$ cat src/rtl/alu_issue_ctrl_if.sv
// Dispatch request, ALU operand/result and writeback result signals of alu_issue_ctrl.
// master = the issue controller, slave = dispatch/ALU/writeback environment.
interface alu_issue_ctrl_if #(
    parameter int unsigned TAG_W = 5
);
    logic             in_valid;
    logic             in_ready;
    logic [4:0]       in_op;
    logic [31:0]      in_a;
    logic [31:0]      in_b;
    logic [TAG_W-1:0] in_tag;

    logic [4:0]       aluop;
    logic [31:0]      aluin1;
    logic [31:0]      aluin2;
    logic [31:0]      aluout;

    logic             out_valid;
    logic             out_ready;
    logic [31:0]      out_result;
    logic [TAG_W-1:0] out_tag;
    logic             out_err;

    modport master (
        input  in_valid, in_op, in_a, in_b, in_tag, aluout, out_ready,
        output in_ready, aluop, aluin1, aluin2, out_valid, out_result, out_tag, out_err
    );

    modport slave (
        output in_valid, in_op, in_a, in_b, in_tag, aluout, out_ready,
        input  in_ready, aluop, aluin1, aluin2, out_valid, out_result, out_tag, out_err
    );
endinterface

$ cat src/rtl/alu_issue_ctrl.sv
// In-order ALU issue controller: request FIFO, fixed-latency in-flight tracking,
// result buffer and credit flow control so no ALU result is ever dropped.
module alu_issue_ctrl #(
    parameter int unsigned DEPTH   = 4,
    parameter int unsigned TAG_W   = 5,
    parameter int unsigned ALU_LAT = 1
) (
    input  logic             clk,
    input  logic             rst,
    alu_issue_ctrl_if.master bus
);
    localparam int unsigned AW = $clog2(DEPTH);
    typedef logic [AW:0] ptr_t;
    localparam ptr_t DEPTH_P = ptr_t'(DEPTH);

    function automatic logic op_legal(input logic [4:0] op);
        return op inside {[5'd0:5'd7], 5'd16, 5'd17, 5'd18, 5'd22, 5'd24, 5'd26, 5'd28, 5'd30};
    endfunction

    // request FIFO
    logic [4:0]       rq_op_q  [DEPTH];
    logic [31:0]      rq_a_q   [DEPTH];
    logic [31:0]      rq_b_q   [DEPTH];
    logic [TAG_W-1:0] rq_tag_q [DEPTH];
    logic             rq_err_q [DEPTH];
    ptr_t             rq_wr_q, rq_wr_d, rq_rd_q, rq_rd_d;
    logic [AW-1:0]    rq_head;
    logic             rq_full, rq_empty;

    // in-flight pipe, stage k holds the op issued k cycles earlier
    logic             pv_q [1:ALU_LAT];
    logic [TAG_W-1:0] pt_q [1:ALU_LAT];
    logic             pe_q [1:ALU_LAT];

    // result buffer
    logic [31:0]      rb_res_q [DEPTH];
    logic [TAG_W-1:0] rb_tag_q [DEPTH];
    logic             rb_err_q [DEPTH];
    ptr_t             rb_wr_q, rb_wr_d, rb_rd_q, rb_rd_d;
    logic [AW-1:0]    rb_head;
    logic             rb_empty;

    ptr_t             credits_q, credits_d;
    logic             push, issue, rb_push, pop;

    assign rq_head  = rq_rd_q[AW-1:0];
    assign rq_empty = (rq_wr_q == rq_rd_q);
    assign rq_full  = (rq_wr_q[AW] != rq_rd_q[AW]) && (rq_wr_q[AW-1:0] == rq_rd_q[AW-1:0]);

    assign rb_head  = rb_rd_q[AW-1:0];
    assign rb_empty = (rb_wr_q == rb_rd_q);

    assign bus.in_ready = !rq_full && !rst;
    assign push         = bus.in_valid && bus.in_ready;
    assign issue        = !rst && !rq_empty && (credits_q < DEPTH_P);
    assign rb_push      = pv_q[ALU_LAT];
    assign pop          = bus.out_valid && bus.out_ready;

    always_comb begin
        bus.aluop  = '0;
        bus.aluin1 = '0;
        bus.aluin2 = '0;
        if (issue && !rq_err_q[rq_head]) begin
            bus.aluop  = rq_op_q[rq_head];
            bus.aluin1 = rq_a_q[rq_head];
            bus.aluin2 = rq_b_q[rq_head];
        end
    end

    always_comb begin
        rq_wr_d   = rq_wr_q + ptr_t'(push);
        rq_rd_d   = rq_rd_q + ptr_t'(issue);
        rb_wr_d   = rb_wr_q + ptr_t'(rb_push);
        rb_rd_d   = rb_rd_q + ptr_t'(pop);
        credits_d = credits_q + ptr_t'(issue) - ptr_t'(pop);
    end

    always_ff @(posedge clk) begin
        if (rst) begin
            rq_wr_q   <= '0;
            rq_rd_q   <= '0;
            rb_wr_q   <= '0;
            rb_rd_q   <= '0;
            credits_q <= '0;
        end else begin
            rq_wr_q   <= rq_wr_d;
            rq_rd_q   <= rq_rd_d;
            rb_wr_q   <= rb_wr_d;
            rb_rd_q   <= rb_rd_d;
            credits_q <= credits_d;
        end
    end

    always_ff @(posedge clk) begin
        if (push) begin
            rq_op_q[rq_wr_q[AW-1:0]]  <= bus.in_op;
            rq_a_q[rq_wr_q[AW-1:0]]   <= bus.in_a;
            rq_b_q[rq_wr_q[AW-1:0]]   <= bus.in_b;
            rq_tag_q[rq_wr_q[AW-1:0]] <= bus.in_tag;
            rq_err_q[rq_wr_q[AW-1:0]] <= !op_legal(bus.in_op);
        end
    end

    always_ff @(posedge clk) begin
        if (rst) begin
            for (int unsigned i = 1; i <= ALU_LAT; i++) begin
                pv_q[i] <= 1'b0;
                pt_q[i] <= '0;
                pe_q[i] <= 1'b0;
            end
        end else begin
            pv_q[1] <= issue;
            pt_q[1] <= rq_tag_q[rq_head];
            pe_q[1] <= rq_err_q[rq_head];
            for (int unsigned i = 2; i <= ALU_LAT; i++) begin
                pv_q[i] <= pv_q[i-1];
                pt_q[i] <= pt_q[i-1];
                pe_q[i] <= pe_q[i-1];
            end
        end
    end

    // credits bound occupancy, so the buffer needs no full check
    always_ff @(posedge clk) begin
        if (rb_push && !rst) begin
            rb_res_q[rb_wr_q[AW-1:0]] <= pe_q[ALU_LAT] ? '0 : bus.aluout;
            rb_tag_q[rb_wr_q[AW-1:0]] <= pt_q[ALU_LAT];
            rb_err_q[rb_wr_q[AW-1:0]] <= pe_q[ALU_LAT];
        end
    end

    assign bus.out_valid  = !rb_empty;
    assign bus.out_result = rb_empty ? '0 : rb_res_q[rb_head];
    assign bus.out_tag    = rb_empty ? '0 : rb_tag_q[rb_head];
    assign bus.out_err    = !rb_empty && rb_err_q[rb_head];
endmodule
$ cat src/flat_wrapper.sv
// flat-port wrapper written by rule: the top's interface ports become plain ports
module alu_issue_ctrl_flat 
#(
    parameter int unsigned DEPTH   = 4,
    parameter int unsigned TAG_W   = 5,
    parameter int unsigned ALU_LAT = 1
)
  (clk, rst, bus_in_valid, bus_in_op, bus_in_a, bus_in_b, bus_in_tag, bus_aluout, bus_out_ready, bus_in_ready, bus_aluop, bus_aluin1, bus_aluin2, bus_out_valid, bus_out_result, bus_out_tag, bus_out_err);
  alu_issue_ctrl_if #(.TAG_W(TAG_W)) bus_i ();
  input  logic clk;
  input  logic rst;
  input wire logic [$bits(bus_i.in_valid)-1:0] bus_in_valid;
  input wire logic [$bits(bus_i.in_op)-1:0] bus_in_op;
  input wire logic [$bits(bus_i.in_a)-1:0] bus_in_a;
  input wire logic [$bits(bus_i.in_b)-1:0] bus_in_b;
  input wire logic [$bits(bus_i.in_tag)-1:0] bus_in_tag;
  input wire logic [$bits(bus_i.aluout)-1:0] bus_aluout;
  input wire logic [$bits(bus_i.out_ready)-1:0] bus_out_ready;
  output wire logic [$bits(bus_i.in_ready)-1:0] bus_in_ready;
  output wire logic [$bits(bus_i.aluop)-1:0] bus_aluop;
  output wire logic [$bits(bus_i.aluin1)-1:0] bus_aluin1;
  output wire logic [$bits(bus_i.aluin2)-1:0] bus_aluin2;
  output wire logic [$bits(bus_i.out_valid)-1:0] bus_out_valid;
  output wire logic [$bits(bus_i.out_result)-1:0] bus_out_result;
  output wire logic [$bits(bus_i.out_tag)-1:0] bus_out_tag;
  output wire logic [$bits(bus_i.out_err)-1:0] bus_out_err;
  assign bus_i.in_valid = bus_in_valid;
  assign bus_i.in_op = bus_in_op;
  assign bus_i.in_a = bus_in_a;
  assign bus_i.in_b = bus_in_b;
  assign bus_i.in_tag = bus_in_tag;
  assign bus_i.aluout = bus_aluout;
  assign bus_i.out_ready = bus_out_ready;
  assign bus_in_ready = bus_i.in_ready;
  assign bus_aluop = bus_i.aluop;
  assign bus_aluin1 = bus_i.aluin1;
  assign bus_aluin2 = bus_i.aluin2;
  assign bus_out_valid = bus_i.out_valid;
  assign bus_out_result = bus_i.out_result;
  assign bus_out_tag = bus_i.out_tag;
  assign bus_out_err = bus_i.out_err;
  alu_issue_ctrl #(.DEPTH(DEPTH), .TAG_W(TAG_W), .ALU_LAT(ALU_LAT)) u_core (.clk(clk), .rst(rst), .bus(bus_i));
endmodule
$ cat config.mk
export PLATFORM = asap7
export DESIGN_NAME = alu_issue_ctrl_flat
export DESIGN_NICKNAME = d
export VERILOG_FILES = /design/src/rtl/alu_issue_ctrl_if.sv /design/src/rtl/alu_issue_ctrl.sv /design/src/flat_wrapper.sv
export SDC_FILE = /design/constraint.sdc
export NUM_CORES = 1
export LEC_CHECK = 0
export BUFFER_PORTS_ARGS = -buffer_cell BUFx2_ASAP7_75t_R
export CAP_MARGIN = 25
export CORE_ASPECT_RATIO = 1.25
export CORE_UTILIZATION = 65
export CORNER = TC
export DETAILED_ROUTE_END_ITERATION = 7
export GPL_TIMING_DRIVEN = 0
export HOLD_SLACK_MARGIN = 8.0
export PLACE_DENSITY = 0.88
export SLEW_MARGIN = 0
export SYNTH_ARGS = -nofsm -noshare
export SYNTH_HDL_FRONTEND = slang
export SYNTH_SLANG_ARGS = --single-unit
$ cat constraint.sdc
# times in ps, capacitances in fF
create_clock -name clk -period 800 [get_ports clk]
set_input_delay 120 -clock clk [delete_from_list [all_inputs] [get_ports clk]]
set_output_delay 120 -clock clk [all_outputs]
set_load 2 [all_outputs]
==> run_results.csv, run 1 <==
group,metric,value,unit
status,status,"complete, no violations",
yosys,synth_area_per_cell,0.127,um^2
global_routing,grt_pass1_vias,21100,
sta,rsz0062_at_grt,"no",
sta,fin_worst_skew,10.5,ps
drt,drc,0,
global_routing,overflow,0,
floorplan,die_h,26.6,um
floorplan,die_w,21.7,um
sta,finalSetupViolCount,0,
placed_design,place_inst,2872,
cells_and_area,nets,2829,
sta,maxSlewViolCount,0,
yosys,yosys_warnings,1,
pwr,peakVddDrop,2.91,mV
clocking,cts-root-buf,"BUFx8",
sta,final.min_clock_period,544,ps
sta,relSlewSlack,70.5,%
clocking,clkTransAtPathRegs,19,ps
yosys,synth_cell_types,31,
clocking,cts-resized-gates,0,
floorplan,die_area,578,um^2
global_routing,grt_first_pass_wirelength,10700,um
yosys,synth-seq-cells,474,
drt,drt_iter0_markers,478,
drt,vias_per_cell,7.56,
sta,clock.fmax,1840,MHz
clocking,cts_max_level,1,
clocking,postCtsSetupBuffers,0,
cells_and_area,area_growth,10.0,%
cells_and_area,final_cells,2916,
clocking,cts_tree,"done",
global_routing,grtUsageTotal,14.1,%
floorplan,start_util,66.0,%
sta,fin_setup_tns,0,ps
placed_design,hpwl,5120,um
cells_and_area,design_area,347,um^2
yosys,ys_seq_area_share,43.8,%
drt,wl,6900,um
yosys,synth_ff_type,"DFFHQNx1",
clocking,clk_latency,96,ps
critical_path,cp_max_fo,10,
yosys,syn_area,315,um^2
clocking,cts_buffers,24,
yosys,synthesis.nets,2586,
critical_path,cp-end-kind,"output pin",
flow_run,drv_cap,0,
cells_and_area,multi_input_area,150,um^2
hold_path,min_path_type,"input port to flop",
pwr,powerDensity,8980,nW/um^2
yosys,synthCells,2475,
critical_path,worst_ep_required_time,680,ps
cells_and_area,n_fill_cell,2341,
critical_path,worst_ep_arrival_time,424,ps
critical_path,critPathKind,"flop to output pin",
sta,final-hold-violation-count,0,
drt,routedWlPerCell,2.36,um
sta,tightest_slew,94.4,ps
sta,fin_crit_sh,67.9,%
placed_design,place.gp.congestion,0.583,
drt,vias,22000,
cells_and_area,final_cell_mix,"474 x DFFHQNx1, 355 x BUFx2, 353 x AO21x1",
floorplan,core_area,478,um^2
floorplan,num_rows,90,
clocking,cts_max_path_buffers,3,
yosys,synth_async_sr_flop_share,0,%
critical_path,start_kind,"flop",
placed_design,placed_area,336,um^2
placed_design,port_buffers,217,
clocking,hold_buffers,0,
clocking,cts.sinks,474,
cells_and_area,drive_gt1_share,37.5,%
pwr,p_total,3.12,mW
cells_and_area,diodes,0,
drt,ant_nets,0,
drt,drt-pass1-iter-count,4,
cells_and_area,final_common_cell,"DFFHQNx1",
floorplan,ioPinCount,219,
pwr,p_leak,320,nW
cells_and_area,regArea,138,um^2
global_routing,grt_max_degree,26,
[cells in the mapped netlist (all sizes together) (8+ instances only)]
library cell,number,area (um^2)
DFFHQN,474,138
AO21,353,30.9
NAND2,316,27.6
NOR2,299,26.2
INV,237,10.4
OA211,227,26.5
OA21,202,20.6
BUF,190,16.8
AND2,121,10.6
AOI21,14,1.63
XNOR2,9,1.46
XOR2,8,1.28
[path summary, 6_finish.rpt]
path | startpoint | endpoint | slack [ps] | depth (start not counted)
setup / recovery | u_core.rq_rd_q[0]$_SDFF_PP0_ | bus_aluin2[22] | 256 | 8
hold / removal | rst | u_core.rb_rd_q[1]$_SDFF_PP0_ | 45 | 2
setup reg to reg | u_core.rb_rd_q[0]$_SDFF_PP0_ | u_core.credits_q[2]$_SDFF_PP0_ | 439 | 9
hold reg to reg | u_core.rb_tag_q[2][2]$_DFFE_PP_ | u_core.rb_tag_q[2][2]$_DFFE_PP_ | 53 | 1
[routing by layer]
layer / up-vias / global-route usage, % / wire, um
M7: - / 0 / 0
M6: 0 / 0 / 0
M5: 0 / 2.46 / 176
M4: 168 / 3.36 / 772
M3: 1368 / 33.2 / 3730
M2: 12000 / 28.7 / 2210
M1: 8545 / - / -
[through the flow]
| stage | util [%] | hold slack (ps) | worst slack, ps |
|---|---|---|---|
| after floorplan | - | 52.1 | 418 |
| after global placement | 70.4 | 53.2 | 363 |
| after detailed placement | 70.4 | 53.7 | 362 |
| after CTS | 72.6 | 42.6 | 261 |
| after global routing | 72.6 | 41.7 | 244 |
| final | 72.6 | 45.2 | 256 |
[area by class of cell]
type	count	area share, %
multi-input cells	1574	43.2
flip-flops and latches	474	39.8
plain buffers	190	4.85
repair buffers	217	4.56
inverters	237	2.99
clock buffers	41	2.95
well taps	180	1.51
clock inverters	3	0.0714
[power breakdown]
part	switching, mW	total [mW]	leakage (nW)	internal (mW)
combinational	0.573	1.24	197	0.669
clock	0.237	0.503	15.9	0.266
sequential	0.196	1.37	107	1.17
[critical path: stages, from the launching register on]
cell	delay [ps]
DFFHQNx1	82
XNOR2x2	52
AO31x2	33
NOR2x2	16
AND2x4	28
BUFx3	32
BUFx3	33
OA21x2	27
BUFx2	21
[cell families (layout without fill, tap and decap cells)]
logic type                 count (synthesis)  count (layout)  share of synthesized area [%]
AOI/OAI and AO/OA                        801             801                           25.5
and+or+nand+nor                          755             755                           21.1
DFF                                      474             474                           43.8
buffers and inverters                    427             688                           8.62
xor gates and xnor gates                  17              17                          0.869
adders and majority gates                  1               1                         0.0647
[sequential cells by signal, indices dropped and copies added, names as in the netlist]
signal	flops
u_core.rq_b_q	128
u_core.credits_q	3
u_core.rq_err_q	4
u_core.pt_q	5
u_core.rq_rd_q	3
u_core.rb_rd_q	3
u_core.rq_op_q	20
u_core.rq_tag_q	20
u_core.pv_q	1
u_core.rb_err_q	4
u_core.rb_res_q	128
u_core.rb_tag_q	20
u_core.pe_q	1
u_core.rq_a_q	128
u_core.rb_wr_q	3
u_core.rq_wr_q	3
Power figures use the tool's default switching activity.
==> inputs of run 2 (changes only) <==
Settings changed: CORE_UTILIZATION 65 to 54, PLACE_DENSITY 0.88 to 0.78.
Clock period 800 ps to 500 ps, I/O delays scaled along.
==> run 2 against run 1 <==
Clock-buffer cell count down 3. Die area up 19%. Cell count up 3.2%. Critical path depth unchanged. Routed wire length up 3.1%. Sequential power up 60%. Via count about the same. Clock power up 58%. Global-route usage down 1.9 points. Clock skew down 0.14 ps. Setup slack worse by 250 ps. Flip-flop and latch count unchanged. Critical path type unchanged. Largest cell class unchanged. Largest power group unchanged. Highest routed layer unchanged.
==> run_results.csv, run 2 (same netlist as run 1, synthesis figures left out) <==
group,metric,value,unit
status,status,"complete, no violations",
sta,maxSlewViolCount,0,
drt,vias,22000,
clocking,cts_max_level,1,
cells_and_area,final_common_cell,"DFFHQNx1",
cells_and_area,drive_gt1_share,39.3,%
drt,ant_nets,0,
clocking,cts_max_path_buffers,3,
cells_and_area,nets,2905,
sta,final-hold-violation-count,0,
sta,finalSetupViolCount,0,
placed_design,post-place-ws,104,ps
pwr,peakVddDrop,8.00,mV
floorplan,die_area,685,um^2
placed_design,place.gp.congestion,0.591,
floorplan,core_area,576,um^2
critical_path,path_common_cell,"BUFx2",
flow_run,drv_cap,0,
global_routing,grt_max_degree,26,
critical_path,cp-end-kind,"output pin",
drt,drc,0,
sta,worst_slack,4.58,ps
drt,wl,7110,um
critical_path,ff2ff_path_depth,9,
floorplan,ioPinCount,219,
critical_path,cpMaxStageDelayCell,"BUFx2",
global_routing,use_m2,25.4,%
critical_path,cpPeakStageDelay,55,ps
floorplan,die_h,29.0,um
sta,relSlewSlack,70.4,%
cells_and_area,diodes,0,
floorplan,die_w,23.6,um
drt,routedWlPerCell,2.36,um
hold_path,min_path_type,"input port to flop",
sta,rsz0062_at_grt,"yes",
critical_path,cp-endpoint,"bus_aluin2[29]",
pwr,powerDensity,14100,nW/um^2
global_routing,use_m3,28.5,%
cells_and_area,area_growth,11.9,%
placed_design,hpwl,5260,um
critical_path,worst_ep_arrival_time,420,ps
sta,final.min_clock_period,495,ps
clocking,clk_latency,98,ps
clocking,cts-root-buf,"BUFx8",
floorplan,start_util,54.8,%
clocking,cts_tree,"done",
critical_path,r2r_start,"u_core.rb_rd_q[0]$_SDFF_PP0_",
critical_path,worst_ep_required_time,425,ps
drt,vias_per_cell,7.32,
global_routing,top_usage_layer,"M3",
sta,holdWs,15.4,ps
pwr,p_leak,325,nW
sta,fin_worst_skew,10.4,ps
global_routing,grt_first_pass_wirelength,10900,um
global_routing,grt_pass1_vias,21000,
critical_path,start_kind,"flop",
critical_path,critPathKind,"flop to output pin",
critical_path,r2r_slack,142,ps
clocking,cts_buffers,25,
drt,drt-pass1-iter-count,4,
placed_design,port_buffers,217,
global_routing,grtUsageTotal,12.2,%
clocking,cts.sinks,474,
sta,fin_crit_sh,99.1,%
critical_path,crit_chain,"BUFx4f > BUFx2 > BUFx2 > BUFx2 > NAND2x1 > OA211x2 > OA21x2 > BUFx2",
critical_path,cp_max_fo,10,
cells_and_area,final_cell_mix,"472 x DFFHQNx1, 425 x BUFx2, 353 x AO21x1",
critical_path,cp-startpoint,"u_core.rq_rd_q[1]$_SDFF_PP0_",
drt,drt_iter0_markers,422,
cells_and_area,n_fill_cell,2916,
critical_path,r2r_end,"u_core.credits_q[2]$_SDFF_PP0_",
global_routing,m4_usage,2.69,%
clocking,clkTransAtPathRegs,22,ps
sta,clock.fmax,2020,MHz
sta,tightest_slew,94.7,ps
floorplan,num_rows,99,
global_routing,overflow,0,
run 2: area by class of cell:
class | instances | area [um^2] | area share (%)
clock inverter | 7 | 0.948 | 0.269
sequential | 474 | 138 | 39.2
timing repair buffer | 292 | 21.3 | 6.03
multi-input combinational | 1574 | 150 | 42.5
inverter | 237 | 10.4 | 2.94
clock buffer | 38 | 9.45 | 2.68
tap | 198 | 5.77 | 1.64
buffer | 190 | 16.8 | 4.77
run 2: where the power goes:
| group | switching (mW) | leakage, nW | internal [mW] |
|---|---|---|---|
| Sequential | 0.312 | 107 | 1.88 |
| Clock | 0.394 | 15.4 | 0.399 |
| Combinational | 0.917 | 202 | 1.08 |
| Total | 1.62 | 325 | 3.36 |
run 2: routing by layer:
| metal | vias to the layer above | wire [um] |
|---|---|---|
| M7 | - | 0 |
| M6 | 0 | 0 |
| M5 | 0 | 186 |
| M4 | 174 | 646 |
| M3 | 1169 | 3830 |
| M2 | 12000 | 2450 |
| M1 | 8696 | - |
run 2: how the worst min path moves through the flow:
| stage | cells after the start | to | startpoint |
|---|---|---|---|
| after global routing | 3 | u_core.rb_rd_q[1]$_SDFF_PP0_ | rst |
| after detailed placement | 1 | u_core.rb_tag_q[2][3]$_DFFE_PP_ | u_core.rb_tag_q[2][3]$_DFFE_PP_ |
| final | 3 | u_core.rb_res_q[2][17]$_DFFE_PP_ | bus_aluout[17] |
| after CTS | 3 | u_core.rb_rd_q[1]$_SDFF_PP0_ | rst |
| after global placement | 1 | u_core.rb_tag_q[2][2]$_DFFE_PP_ | u_core.rb_tag_q[2][2]$_DFFE_PP_ |
| after floorplan | 1 | u_core.rb_tag_q[1][0]$_DFFE_PP_ | u_core.rb_tag_q[1][0]$_DFFE_PP_ |
run 2: worst max-delay path, delay by kind of cell, from the launching register on:
kind / cells / cell delay (ps)
buffers and inverters: 5 / 185
AND/OR/NAND/NOR: 1 / 14
flip-flops: 1 / 53
AO/OA/AOI/OAI: 2 / 62
run 2: repair_timing:
action | in CTS | in global routing
setup endpoints to repair | 10 | 66
pin swaps | 0 | 0
hold buffers | 75 | 0
resized for setup | 1 | 3
hold endpoints to repair | 298 | 0
setup buffers | 0 | 0
run 2: through the flow:
step	cell area (um^2)	total power, mW	cells	TNS [ps]	utilization, %
after global routing	353	5.13	3010	-235	61.3
after detailed placement	337	4.21	2890	0	58.5
after global placement	337	4.17	2890	0	58.5
final	353	4.98	3010	0	61.3
after floorplan	315	3.85	2475	0	-
after CTS	353	4.98	3010	0	61.3
==> inputs of run 3 (changes only) <==
Settings changed: BUFFER_PORTS_ARGS -buffer_cell BUFx2_ASAP7_75t_R to -buffer_cell BUFx4_ASAP7_75t_R.
==> run 3 against run 2 <==
Register-to-register slack worse by 11 ps. Clock skew is 1.2 ps higher. Via count is 0.49% higher. Critical path depth stayed put. Clock power hardly changed. Highest routed layer unchanged.
==> run_results.csv, run 3 (same netlist as run 1, synthesis figures left out) <==
group,metric,value,unit
status,status,"complete, no violations",
drt,ant_nets,0,
critical_path,crit_chain,"BUFx4f > BUFx2 > BUFx3 > BUFx2 > NAND2x1 > OA211x2 > OA21x2 > BUFx4",
sta,relSlewSlack,70.5,%
cells_and_area,area_growth,13.9,%
critical_path,worst_ep_required_time,425,ps
critical_path,r2r_start,"u_core.rb_rd_q[0]$_SDFF_PP0_",
cells_and_area,multi_input_area,150,um^2
floorplan,num_rows,99,
critical_path,cp-end-kind,"output pin",
drt,vias_per_cell,7.35,
sta,tightest_slew,94.4,ps
clocking,cts_buffers,25,
cells_and_area,diodes,0,
sta,fin_crit_sh,97.5,%
clocking,cts_max_level,1,
critical_path,path_common_cell,"BUFx2",
critical_path,cp_max_fo,10,
drt,vias,22100,
clocking,clk_latency,98,ps
hold_path,worstHoldStart,"bus_in_b[18]",
pwr,p_switching,1.63,mW
placed_design,post-place-ws,101,ps
drt,wl_m3,3810,um
critical_path,start_kind,"flop",
clocking,cts.sinks,474,
placed_design,place.gp.congestion,0.585,
sta,finalSetupViolCount,0,
cells_and_area,final_common_cell,"DFFHQNx1",
drt,wl,7130,um
cells_and_area,nets,2906,
global_routing,grtUsageTotal,12.3,%
drt,routedWlPerCell,2.37,um
cells_and_area,drive_gt1_share,39.3,%
flow_run,drv_cap,0,
pwr,combPwrFrac,40.9,%
pwr,p_int,3.43,mW
pwr,p_total,5.05,mW
sta,fin_worst_skew,11.6,ps
floorplan,ioPinCount,219,
cells_and_area,n_fill_cell,2948,
critical_path,r2r_end,"u_core.credits_q[2]$_SDFF_PP0_",
critical_path,cpPeakStageDelay,54,ps
sta,final-hold-violation-count,0,
pwr,power.share.sequential,43.4,%
floorplan,die_w,23.6,um
drt,drt-pass1-iter-count,4,
drt,drt_iter0_markers,468,
pwr,powerDensity,14100,nW/um^2
floorplan,start_util,54.8,%
hold_path,min_path_type,"input port to flop",
clocking,cts_tree,"done",
critical_path,worst_ep_arrival_time,412,ps
sta,worst_slack,12.7,ps
floorplan,die_area,685,um^2
pwr,pwr-share-clk,15.7,%
pwr,switching_share,32.2,%
critical_path,ff2ff_path_depth,9,
placed_design,hpwl,5270,um
floorplan,core_area,576,um^2
sta,maxSlewViolCount,0,
critical_path,r2r_slack,130,ps
clocking,cts_max_path_buffers,3,
global_routing,grt_pass1_vias,21000,
cells_and_area,regArea,138,um^2
sta,clock.fmax,2050,MHz
clocking,clkTransAtPathRegs,21,ps
global_routing,overflow,0,
global_routing,grt_first_pass_wirelength,11000,um
pwr,peakVddDrop,8.60,mV
clocking,cts-root-buf,"BUFx8",
floorplan,die_h,29.0,um
drt,wirelength_m2,2470,um
sta,rsz0062_at_grt,"yes",
global_routing,grt_max_degree,27,
pwr,p_leak,340,nW
critical_path,critPathKind,"flop to output pin",
sta,final.min_clock_period,487,ps
sta,fin_setup_tns,0,ps
cells_and_area,final_cell_mix,"471 x DFFHQNx1, 353 x AO21x1, 316 x NAND2x1",
hold_path,hold_end,"u_core.rq_b_q[2][18]$_DFFE_PP_",
critical_path,cpMaxStageDelayCell,"DFFHQNx1",
placed_design,port_buffers,217,
drt,m4WireLength,642,um
drt,drc,0,
hold_path,holdPathStages,2,
[run 3: layer usage]
layer / track usage [%] / share of wire, %
M2: 26.2 / 35
M3: 28.3 / 53
M4: 2.21 / 9.0
M5: 2.46 / 3.0
M6: 0 / 0
M7: 0 / 0
[run 3: cell type report]
| cell class | instances | area share, % |
|---|---|---|
| Timing Repair Buffer | 293 | 7.73 |
| Clock inverter | 10 | 0.264 |
| Multi-Input combinational cell | 1574 | 41.8 |
| Clock buffer | 33 | 2.56 |
| Tap cell | 198 | 1.61 |
| Inverter | 237 | 2.89 |
| Buffer | 190 | 4.70 |
| Sequential cell | 474 | 38.5 |
[run 3: worst max-delay path by stage]
stage / startpoint / end / slack, ps / depth (start not counted)
after floorplan: u_core.rb_wr_q[1]$_SDFF_PP0_ / u_core.credits_q[2]$_SDFF_PP0_ / 155 / 9
after global placement: u_core.rq_rd_q[0]$_SDFF_PP0_ / bus_aluin2[24] / 102 / 8
after detailed placement: u_core.rq_rd_q[0]$_SDFF_PP0_ / bus_aluin2[27] / 101 / 8
after CTS: u_core.rq_rd_q[1]$_SDFF_PP0_ / bus_aluin1[7] / 1 / 8
after global routing: u_core.rq_rd_q[1]$_SDFF_PP0_ / bus_aluop[2] / -0.2 / 8
final: u_core.rq_rd_q[1]$_SDFF_PP0_ / bus_aluin2[28] / 13 / 8
[run 3: timing repair]
action	4_1_cts	5_1_grt
hold buffers	61	10
pin swaps	0	1
setup buffers	0	5
hold endpoints to repair	188	27
gates resized for setup	2	5
setup endpoints to repair	11	66
[run 3: power groups by stage]
stage	clock [mW]	combinational (mW)	sequential [mW]
floorplan	0	1.65	2.20
global placement	0	2.01	2.23
detailed placement	0	2.04	2.24
CTS	0.798	2.05	2.20
global route	0.826	2.17	2.21
finish	0.794	2.07	2.19
[run 3: critical path: cells and delay by family, from the launching register on]
kind	cells	cell delay, ps
compound gates	2	62
buf+inv	5	181
simple gates	1	14
flops	1	54
[run 3: metrics by stage]
stage / cell area, um^2 / cells / util [%] / hold WS (ps)
6_report: 359 / 3009 / 62.4 / 10.5
5_1_grt: 359 / 3009 / 62.4 / 9.27
4_1_cts: 358 / 2994 / 62.1 / 8.08
3_5_place_dp: 343 / 2890 / 59.6 / 53.7
3_3_place_gp: 343 / 2890 / 59.6 / 53.2
2_1_floorplan: 315 / 2475 / - / 52.1
